===== config.mk =====
export PLATFORM = ihp-sg13g2
export DESIGN_NAME = alu_cmd_seq
export DESIGN_NICKNAME = d
export VERILOG_FILES = /design/src/rtl/alu_cmd_seq.sv
export SDC_FILE = /design/constraint.sdc
export NUM_CORES = 1
export LEC_CHECK = 0
export BUFFER_PORTS_ARGS = -buffer_cell sg13g2_buf_2
export CAP_MARGIN = 10
export CORE_ASPECT_RATIO = 1.1
export CORE_MARGIN = 25
export CORE_UTILIZATION = 40
export CTS_BUF_LIST = sg13g2_buf_8
export CTS_CLUSTER_DIAMETER = 150
export DETAILED_ROUTE_END_ITERATION = 10
export GPL_ROUTABILITY_DRIVEN = 0
export PLACE_DENSITY_LB_ADDON = 0.12
export SLEW_MARGIN = 20
export SYNTH_ARGS = -nofsm -noshare
export SYNTH_HDL_FRONTEND = slang
export SYNTH_SLANG_ARGS = --single-unit

===== constraint.sdc =====
create_clock -name clk -period 2.05 [get_ports clk]
set_input_delay 0.3075 -clock clk [delete_from_list [all_inputs] [get_ports clk]]
set_output_delay 0.3075 -clock clk [all_outputs]
set_load 0.02 [all_outputs]

===== src/rtl/alu_cmd_seq.sv =====
// Command FIFO feeding a multi-cycle external ALU through an IDLE/LOAD/WAIT/DONE sequencer.
// Optional: define ALU_CMD_SEQ_ONEHOT_CHK_EN to drop non-one-hot commands and pulse err_op.
module alu_cmd_seq #(
    parameter int FIFO_DEPTH = 4,
    parameter int ALU_LAT    = 1
) (
    input  logic       clk,
    input  logic       rst,
    input  logic       cmd_valid,
    output logic       cmd_ready,
    input  logic [5:0] cmd_op,
    input  logic [7:0] cmd_a,
    input  logic [7:0] cmd_b,
    output logic [2:0] in_sel,
    output logic [7:0] num1,
    output logic [7:0] num2,
    output logic [5:0] out_sel,
    input  logic [7:0] alu_out,
    output logic       res_valid,
    input  logic       res_ready,
    output logic [7:0] res_data,
    output logic [5:0] res_op,
    output logic [1:0] state
`ifdef ALU_CMD_SEQ_ONEHOT_CHK_EN
    ,
    output logic       err_op
`endif
);

    localparam int AW = $clog2(FIFO_DEPTH);
    localparam int EW = 22;
    localparam int CW = 3;

    typedef enum logic [1:0] {
        IDLE = 2'b00,
        LOAD = 2'b01,
        WAIT = 2'b10,
        DONE = 2'b11
    } state_t;

`ifdef ALU_CMD_SEQ_ONEHOT_CHK_EN
    function automatic logic is_onehot(input logic [5:0] v);
        return (v != 6'd0) && ((v & (v - 6'd1)) == 6'd0);
    endfunction
`endif

    logic [EW-1:0] mem_q [FIFO_DEPTH];
    logic [EW-1:0] mem_d [FIFO_DEPTH];
    logic [AW:0]   wptr_q, wptr_d, rptr_q, rptr_d;
    logic          empty, full, push, pop, take_head, issue, err_d;
    logic [EW-1:0] head;

    state_t        state_q, state_d;
    logic [CW-1:0] cnt_q, cnt_d;
    logic [7:0]    num1_q, num1_d, num2_q, num2_d, res_data_q, res_data_d;
    logic [5:0]    out_sel_q, out_sel_d, res_op_q, res_op_d;
    logic          res_valid_q, res_valid_d, init_q, err_q;

    // Extra pointer bit tells full (MSBs differ) from empty (pointers equal)
    assign empty     = (wptr_q == rptr_q);
    assign full      = (wptr_q[AW] != rptr_q[AW]) && (wptr_q[AW-1:0] == rptr_q[AW-1:0]);
    assign cmd_ready = !full;
    assign push      = cmd_valid && !full;
    assign head      = mem_q[rptr_q[AW-1:0]];

    always_comb begin
        mem_d = mem_q;
        if (push) begin
            mem_d[wptr_q[AW-1:0]] = {cmd_op, cmd_a, cmd_b};
        end
        wptr_d = push ? wptr_q + (AW+1)'(1) : wptr_q;
        rptr_d = pop  ? rptr_q + (AW+1)'(1) : rptr_q;
    end

    always_comb begin
        state_d     = state_q;
        cnt_d       = cnt_q;
        num1_d      = num1_q;
        num2_d      = num2_q;
        out_sel_d   = out_sel_q;
        res_valid_d = res_valid_q;
        res_data_d  = res_data_q;
        res_op_d    = res_op_q;
        take_head   = 1'b0;
        case (state_q)
            IDLE: take_head = !empty;
            LOAD: begin
                state_d = WAIT;
                cnt_d   = '0;
            end
            WAIT: begin
                if (cnt_q == CW'(ALU_LAT - 1)) begin
                    res_data_d  = alu_out;
                    res_op_d    = out_sel_q;
                    res_valid_d = 1'b1;
                    state_d     = DONE;
                end else begin
                    cnt_d = cnt_q + CW'(1);
                end
            end
            DONE: begin
                if (res_ready) begin
                    res_valid_d = 1'b0;
                    state_d     = IDLE;
                    take_head   = !empty;
                end
            end
            default: state_d = IDLE;
        endcase
        pop = take_head;
`ifdef ALU_CMD_SEQ_ONEHOT_CHK_EN
        issue = take_head && is_onehot(head[21:16]);
        err_d = take_head && !is_onehot(head[21:16]);
`else
        issue = take_head;
        err_d = 1'b0;
`endif
        if (issue) begin
            state_d   = LOAD;
            out_sel_d = head[21:16];
            num1_d    = head[15:8];
            num2_d    = head[7:0];
        end
    end

    // Payload storage is never reset; pointers define what is valid
    always_ff @(posedge clk) begin
        mem_q <= mem_d;
    end

    always_ff @(posedge clk or negedge rst) begin
        if (!rst) begin
            wptr_q      <= '0;
            rptr_q      <= '0;
            state_q     <= IDLE;
            cnt_q       <= '0;
            num1_q      <= '0;
            num2_q      <= '0;
            out_sel_q   <= '0;
            res_valid_q <= 1'b0;
            res_data_q  <= '0;
            res_op_q    <= '0;
            init_q      <= 1'b1;
            err_q       <= 1'b0;
        end else begin
            wptr_q      <= wptr_d;
            rptr_q      <= rptr_d;
            state_q     <= state_d;
            cnt_q       <= cnt_d;
            num1_q      <= num1_d;
            num2_q      <= num2_d;
            out_sel_q   <= out_sel_d;
            res_valid_q <= res_valid_d;
            res_data_q  <= res_data_d;
            res_op_q    <= res_op_d;
            init_q      <= 1'b0;
            err_q       <= err_d;
        end
    end

    // ALU is held in reset through the first cycle after release
    assign in_sel    = init_q ? 3'b001 : ((state_q == LOAD) ? 3'b010 : 3'b100);
    assign num1      = num1_q;
    assign num2      = num2_q;
    assign out_sel   = out_sel_q;
    assign res_valid = res_valid_q;
    assign res_data  = res_data_q;
    assign res_op    = res_op_q;
    assign state     = state_q;
`ifdef ALU_CMD_SEQ_ONEHOT_CHK_EN
    assign err_op    = err_q;
`else
    logic unused_err;
    assign unused_err = err_q ^ err_d;
`endif

endmodule


==> results of run 1 <==
## registers in the layout (all words and copies together), names as in the netlist, 3 cells and up
register / count
res_data: 8
num2: 8
res_op: 6
rptr_q: 3
mem_q: 88
wptr_q: 3
out_sel: 6
num1: 8
cnt_q: 3
## per-stage QoR
stage	instance area, um^2	cells	hold WS [ns]
floorplan	11500	457	0.282
global placement	12000	548	0.284
detailed placement	12000	548	0.293
CTS	13200	606	0.186
global route	13200	606	0.177
finish	13200	606	0.204
## worst min-delay path by stage
| stage | slack (ns) | endpoint | from |
|---|---|---|---|
| floorplan | 0.28 | rptr_q[2] | rptr_q[2] |
| finish | 0.20 | res_data[1] | alu_out[1] |
| CTS | 0.19 | res_data[2] | alu_out[2] |
| global placement | 0.28 | res_valid | res_valid |
| global route | 0.18 | res_data[5] | alu_out[5] |
| detailed placement | 0.29 | res_valid | res_valid |
## cells in the mapped netlist (all sizes together)
library cell  count  area [um^2]
dfrbpq          137         6710
mux2            124         2250
buf              23          399
mux4             22          838
nor3             11          136
inv               8         43.5
nand2             8         58.1
xor2              7          102
nor2              5         39.9
nor2b             5         45.4
o21ai             4         36.3
a21oi             3         27.2
xnor2             3         43.5
and2              2         18.1
nor4              2         32.7
a21o              1         12.7
a22oi             1         10.8
and3              1         12.7
nand2b            1         9.07
tiehi             1         7.26
## cells by family (layout without fill, tap and decap cells)
logic type             Yosys count  after routing
flip-flops                     137            137
other                            1             89
AND/OR/NAND/NOR                 35             35
buffers and inverters           31            180
AO/OA/AOI/OAI                    9              9
multiplexers                   146            146
XOR/XNOR                        10             10
## layout make-up
type	instances	area (um^2)	share of cell area, %
Clock buffer	49	1160	8.73
Clock inverter	9	49.0	0.370
Inverter	8	43.5	0.329
Multi-Input combinational cell	200	3670	27.7
Sequential cell	137	6710	50.7
Tie cell	89	646	4.88
Timing Repair Buffer	114	967	7.30
## power by group
part / switching [mW] / internal [mW] / total (mW)
clock network: 0.855 / 1.76 / 2.61
logic: 1.35 / 2.00 / 3.36
registers: 0.496 / 5.54 / 6.03
total: 2.70 / 9.30 / 12.0
## layer usage
| metal | vias to the layer above | global-route usage [%] | part of all wire, % |
|---|---|---|---|
| Metal5 | - | 0 | 0 |
| Metal4 | 0 | 0 | 0.18 |
| Metal3 | 12 | 9.58 | 48 |
| Metal2 | 1544 | 13.0 | 52 |
| Metal1 | 1847 | - | - |
## critical path, delay by kind of cell (launching register included)
kind                      cells  cell delay, ns
DFF                           1            0.30
and+or+nand+nor               1            0.27
buffers and inverters         2            0.24
xor gates and xnor gates      1            0.17
==> impl_metrics.toml, run 1 <==
[status]
status = "complete, but fails checks"
violations = "fanout limit"

[grt]
track_usage_pct = 5.57
grt_pass1_vias = 3974
grt.overflow.total = 0
grt_max_degree = 17
antenna_found_initial = 0
grt_pass1_wl_um = 28300

[min_path]
holdPathStages = 2
hold_path_class = "input pin to flop"

[yosys]
yosysWarningCount = 1
synth_compound_area_share_pct = 0.804
synth_comb_area_leader = "multiplexers"
synthMuxAreaShare_pct = 28.5
seq_area_frac_synth_pct = 61.9
syn_area_mm2 = 0.0108
ys_ff_latch = 137
synth-simple-area-share_pct = 3.25
synth_cell_types = 27
synth_xor_area_share_pct = 1.34
synth_cells = 369
postSynthAreaPerCell_um2 = 29.4

[clock_network]
h-tree-depth = 5
post-cts-setup-buffers = 0
cts_hold_buf = 0
root_buffer = "buf_8"
clk_pin_slew_ns = 0.02
cts_tree = "built"
cts_buffers = 49
clockBufferDepth = 3
clk_latency_ns = 0.30
cts-resized-gates = 0
clock_sinks = 137

[pwr]
ir_drop_mv = 6.23
report.power.total_mw = 12.0
p_per_area_mw_per_mm2 = 906
cellLeakagePower_nw = 924

[worst_setup_path]
timing.critical_path.from = "rptr_q[1]"
critPathKind = "flop to output pin"
worstSetupEndpointType = "output pin"
crit_chain = "xor2_1 -> nor3_2 -> inv_1 -> buf_2"
slowest_delay_ns = 0.30
crit_path_start_kind = "flop"
r2r_setup_slack_ns = 0.49
crit_path_max_fanout = 7
reg2reg_to = "mem_q[82]"
arrival_ns = 1.28
rr_worst_depth = 6
r2r_start = "rptr_q[1]"
worstPathRequired_ns = 1.74
critical-path-slowest-cell = "dfrbpq_1"
crit_end = "cmd_ready"

[run]
drv_cap = 0

[final_layout]
drive_above_1_share_pct = 21.9
antennaDiodeCount = 0
final_core_utilization_pct = 49.9
final_nets = 633
final_common_cell = "dfrbpq_1"
final_cell_mix = "dfrbpq_1 (137), mux2_1 (124), tiehi (89)"
area_growth_pct = 22.3
nFillCells = 1456

[drt]
detail_route.iter0.violations = 139
dr_wl_metal4_um = 33
route.metal3.wl_um = 8840
remaining_drc_errors = 0
routed_via_density = 5.62
dr.pass1.iters = 4
drt-wirelength-per-cell_um = 30.4
ant_nets = 0
drt-metal2-wl_um = 9560
totalWireLength_um = 18400
vias = 3403

[timing]
finClkSkew_ns = 0.00504
setup_viol = 0
period_minus_slack_ns = 1.59
grt_setup_unrepaired = "false"
maxSlewViolCount = 0
timing.fmax_mhz = 629
slew-limit-headroom_pct = 84.3
finalWorstSetupSlack_ns = 0.461
tightest_slew_ns = 0.394
fin_crit_sh_pct = 77.5
finalSetupTns_ns = 0
finalHoldViolCount = 0
drv_fanout = 1

[die]
die_h_um = 223
fp-row-count = 45
start_util_pct = 40.8
ios = 77
core-area_mm2 = 0.0265
die_area_mm2 = 0.0461
die_x_um = 207
taps = 0

[place]
hpwl_um = 13900
place_ws_ns = 0.491
io_buffers = 76
No activity file was read; power rests on OpenSTA's default activity.
==> inputs of run 2 (changes only) <==
clock period = 1.57 ns   (was 2.05 ns; I/O delays follow)
==> impl_metrics.toml, run 2 (synthesis gave the netlist of run 1 again) <==
[die]
die_x_um = 207
start_util_pct = 40.8
die_h_um = 223
fp-row-count = 45
taps = 0
ios = 77
core-area_mm2 = 0.0265
die_area_mm2 = 0.0461

[final_layout]
final_common_cell = "dfrbpq_1"
largest_register = "mem_q"
antennaDiodeCount = 0
nFillCells = 1452
area_growth_pct = 22.4
largest_register_ffs = 88
final_cell_mix = "dfrbpq_1 (137), mux2_1 (124), tiehi (89)"
final_nets = 632
drive_above_1_share_pct = 24.0

[worst_setup_path]
slowest_delay_ns = 0.27
worstSetupEndpointType = "output pin"
crit_path_max_fanout = 7
timing.critical_path.from = "wptr_q[1]"
critical-path-slowest-cell = "nor3_2"
critPathTopFamily = "simple AND/OR/NAND/NOR gates"
crit_chain = "xor2_1 -> nor3_2 -> inv_1 -> buf_2"
crit_path_start_kind = "flop"
r2r_start = "wptr_q[1]"
worstPathRequired_ns = 1.33
worstPathBufferInverterCount = 2
critPathKind = "flop to output pin"
arrival_ns = 1.21

[clock_network]
clockBufferDepth = 3
h-tree-depth = 5
clk_latency_ns = 0.30
cts_hold_buf = 0
cts_buffers = 49
clk_pin_slew_ns = 0.02
post-cts-setup-buffers = 0
cts_tree = "built"
cts-resized-gates = 0
root_buffer = "buf_8"
clock_sinks = 137

[timing]
period_minus_slack_ns = 1.45
finalSetupTns_ns = 0
slew-limit-headroom_pct = 82.7
grt_setup_unrepaired = "false"
setup_viol = 0
drv_fanout = 1
finalHoldViolCount = 0
finClkSkew_ns = 0.00509
holdWs_ns = 0.132
fin_crit_sh_pct = 92.3
tightest_slew_ns = 0.434
timing.fmax_mhz = 690
maxSlewViolCount = 0

[pwr]
p_switching_mw = 3.50
report.power.total_mw = 15.7
cellLeakagePower_nw = 922
p_seq_share_pct = 50.2
ir_drop_mv = 13.8
p_int_mw = 12.2
p_per_area_mw_per_mm2 = 1180
swShare_pct = 22.3
pwr-share-comb_pct = 28.1
clock_power_share_pct = 21.7

[min_path]
min-delay-start = "alu_out[1]"
hold_path_class = "input pin to flop"

[drt]
dr.pass1.iters = 4
vias = 3403
ant_nets = 0
totalWireLength_um = 17900
drt-wirelength-per-cell_um = 29.6
detail_route.iter0.violations = 103
routed_via_density = 5.62
remaining_drc_errors = 0

[grt]
grt_max_degree = 17
grt_pass1_wl_um = 27800
grt_pass1_vias = 3951
grt.overflow.total = 0
antenna_found_initial = 0
track_usage_pct = 5.45

[run]
drv_cap = 0

[place]
io_buffers = 76
hpwl_um = 13100

[status]
violations = "fanout limit"
status = "complete, but fails checks"
## run 2: worst reg2reg max path, stage delays in order, from the launching register on
cell and delay [ns]:
dfrbpq_1 0.25, xor2_1 0.20, nor3_2 0.14, nor3_2 0.20, buf_1 0.25, mux2_1 0.21
## run 2: area by class of cell
cell class	count	area [um^2]	area share, %
repair buffers	113	987	7.44
inverters	8	43.5	0.328
clock inverters	9	49.0	0.369
tie cells	89	646	4.87
flip-flops and latches	137	6710	50.6
clock buffers	49	1160	8.71
multi-input cells	200	3670	27.7
## run 2: per-stage QoR
step	utilization, %	cell area, um^2	cells	setup slack (ns)
finish	50.0	13300	605	0.121
global route	50.0	13300	605	0.00878
CTS	50.0	13300	605	0.0880
detailed placement	45.4	12100	547	0.180
global placement	45.4	12100	547	0.216
floorplan	-	11500	457	0.353
## run 2: metal layers
layer | wire (um) | GRT usage, % | part of all wire (%) | up-vias
Metal5 | 0 | 0 | 0 | -
Metal4 | 37 | 0 | 0.21 | 0
Metal3 | 8680 | 9.36 | 48 | 6
Metal2 | 9220 | 12.8 | 51 | 1550
Metal1 | - | - | - | 1847
## run 2: path summary, 6_finish.rpt
| path | depth (start not counted) | to | slack [ns] |
|---|---|---|---|
| max reg2reg | 5 | mem_q[39] | 0.20 |
| max in group asynchronous | 3 | num1[6] | 0.91 |
| min in group asynchronous | 1 | res_data[5] | 0.16 |
| min | 2 | res_data[1] | 0.13 |
| min reg2reg | 2 | res_valid | 0.29 |
| max | 4 | cmd_ready | 0.12 |
## run 2: power by group through the flow
stage	registers (mW)	logic [mW]	clock network, mW
floorplan	7.96	3.41	0
global placement	7.90	4.45	0
detailed placement	7.93	4.48	0
CTS	7.90	4.50	3.46
global route	8.04	4.79	3.63
finish	7.87	4.40	3.40
==> inputs of run 3 (changes only) <==
ABC_AREA = 1   (was unset)
SETUP_SLACK_MARGIN = 0.05   (was unset)
==> impl_metrics.toml, run 3 <==
[status]
status = "complete, but fails checks"
violations = "fanout limit"

[die]
die_h_um = 233
die_area_mm2 = 0.0505
fp-row-count = 48
start_util_pct = 40.6
taps = 0
die_x_um = 216
ios = 77
core-area_mm2 = 0.0300

[yosys]
synth_cells = 702
seq_area_frac_synth_pct = 55.0
ys_ff_latch = 137
ys_top_cells_by_count = "nand2_1 (174), dfrbpq_1 (137), nand4_1 (89), nand2b_1 (44), nand2_2 (40)"
post-synth-top-area-fraction_pct = 55.0
ys_top_cells_by_area = "dfrbpq_1 (55%), nand2_1 (10%), nand4_1 (7.9%)"
syn_area_mm2 = 0.0122
synth_top_cell_by_area = "dfrbpq_1"
postSynthAreaPerCell_um2 = 17.4
synth_cell_types = 24
yosysMostFrequentCell = "nand2_1"
synth-main-ff-cell = "dfrbpq_1"
yosysWarningCount = 1

[timing]
tightest_slew_ns = 0.337
setup_viol = 0
drv_fanout = 1
grt_setup_unrepaired = "false"
period_minus_slack_ns = 1.37
timing.fmax_mhz = 731
slew-limit-headroom_pct = 86.6
finClkSkew_ns = 0.0105
finalHoldViolCount = 0
fin_crit_sh_pct = 87.2
finalSetupTns_ns = 0
maxSlewViolCount = 0

[final_layout]
final_nets = 990
final_core_utilization_pct = 48.9
area_growth_pct = 20.4
final_cell_mix = "nand2_1 (174), dfrbpq_1 (137), nand4_1 (89), tiehi (89), buf_1 (88)"
largest_register = "mem_q"
finalNonFillerCells = 963
drive_above_1_share_pct = 18.8
final_common_cell = "nand2_1"
largest_register_ffs = 88
antennaDiodeCount = 0

[run]
drv_cap = 0

[drt]
vias = 5403
routed_via_density = 5.61
ant_nets = 0
totalWireLength_um = 24800
maxUsedRoutingLayer = "Metal4"
dr.pass1.iters = 4
detail_route.iter0.violations = 270
dr_wl_metal4_um = 337
drt-metal2-wl_um = 13300
drt-wirelength-per-cell_um = 25.8
route.metal3.wl_um = 11200
remaining_drc_errors = 0

[worst_setup_path]
worstSetupEndpointType = "flop"
worstPathRequired_ns = 1.75
crit_path_max_fanout = 8
arrival_ns = 1.55
critPathKind = "flop to flop"
crit_path_start_kind = "flop"

[grt]
grt_max_degree = 17
grt.overflow.total = 0
grt_pass1_wl_um = 39000
antenna_found_initial = 0
grt_pass1_vias = 5823
track_usage_pct = 6.70

[place]
placedCellCount = 898
hpwl_um = 19000
io_buffers = 76

[clock_network]
clockBufferDepth = 3
h-tree-depth = 5
root_buffer = "buf_8"
clk_latency_ns = 0.31
cts_hold_buf = 0
clk_pin_slew_ns = 0.03
cts_tree = "built"
clock_sinks = 137
cts_buffers = 49

[pwr]
p_int_mw = 11.1
p_per_area_mw_per_mm2 = 1060
ir_drop_mv = 17.9
clock_power_share_pct = 22.1
pwr-share-comb_pct = 30.2
cellLeakagePower_nw = 1030
report.power.total_mw = 15.6
p_switching_mw = 4.47
p_seq_share_pct = 47.7
swShare_pct = 28.7

[min_path]
hold_path_class = "input pin to flop"
## run 3: critical path: stages, from the launching register on
cell	delay (ns)
dfrbpq_1	0.24
xnor2_1	0.14
nand3_1	0.07
buf_1	0.15
buf_1	0.17
buf_1	0.15
buf_2	0.14
nand4_1	0.13
nand2_2	0.05
## run 3: per-layer routing
| layer | GRT usage (%) | up-vias |
|---|---|---|
| Metal1 | - | 2919 |
| Metal2 | 16.1 | 2425 |
| Metal3 | 11.1 | 59 |
| Metal4 | 0.226 | 0 |
| Metal5 | 0 | - |
## run 3: final timing paths
path                            from          end  slack (ns)  cells after the start
min in group asynchronous        rst  res_data[2]        0.17                      1
max                        rptr_q[0]    mem_q[83]        0.20                      8
min                         cmd_a[1]     mem_q[9]        0.13                      3
max reg2reg                rptr_q[0]    mem_q[83]        0.20                      8
min reg2reg                mem_q[59]    mem_q[59]        0.28                      2
max in group asynchronous        rst    res_op[1]        0.98                      3
## run 3: timing repair
action                                  CTS  global route
resized for setup                         0             4
endpoints found under the setup margin    1            42
pin swaps                                 1             3
hold endpoints to repair                  0             0
setup buffers                             1             6
## run 3: area by class of cell
type                            count  area, um^2
Clock buffer                       49        1160
Timing Repair Buffer              179        1490
Multi-Input combinational cell    487        4550
Sequential cell                   137        6710
Tie cell                           89         646
Fill cell                        1799       15400
Clock inverter                      9        49.0
Inverter                           13        70.8
## run 3: power groups by stage
stage	sequential, mW	clock, mW	combinational, mW
floorplan	7.55	0	3.48
CTS	7.44	3.49	4.74
global placement	7.43	0	4.63
detailed placement	7.47	0	4.71
finish	7.44	3.44	4.71
global route	7.55	3.66	5.34
## run 3: kinds of logic after synthesis
group,after synthesis,synth area share (%)
other cells,1,0.0595
simple gates,411,29.9
buf+inv,77,7.55
xor+xnor,10,1.19
flops,137,55.0
mux,14,2.08
compound gates,52,4.19
## run 3: stage by stage
step,instance area (um^2),setup slack (ns),hold slack [ns]
after detailed placement,13400,0.146,0.277
after global placement,13400,0.238,0.274
after floorplan,12800,0.513,0.263
after CTS,14600,0.139,0.112
after global routing,14700,0.0548,0.0987
final,14700,0.201,0.130
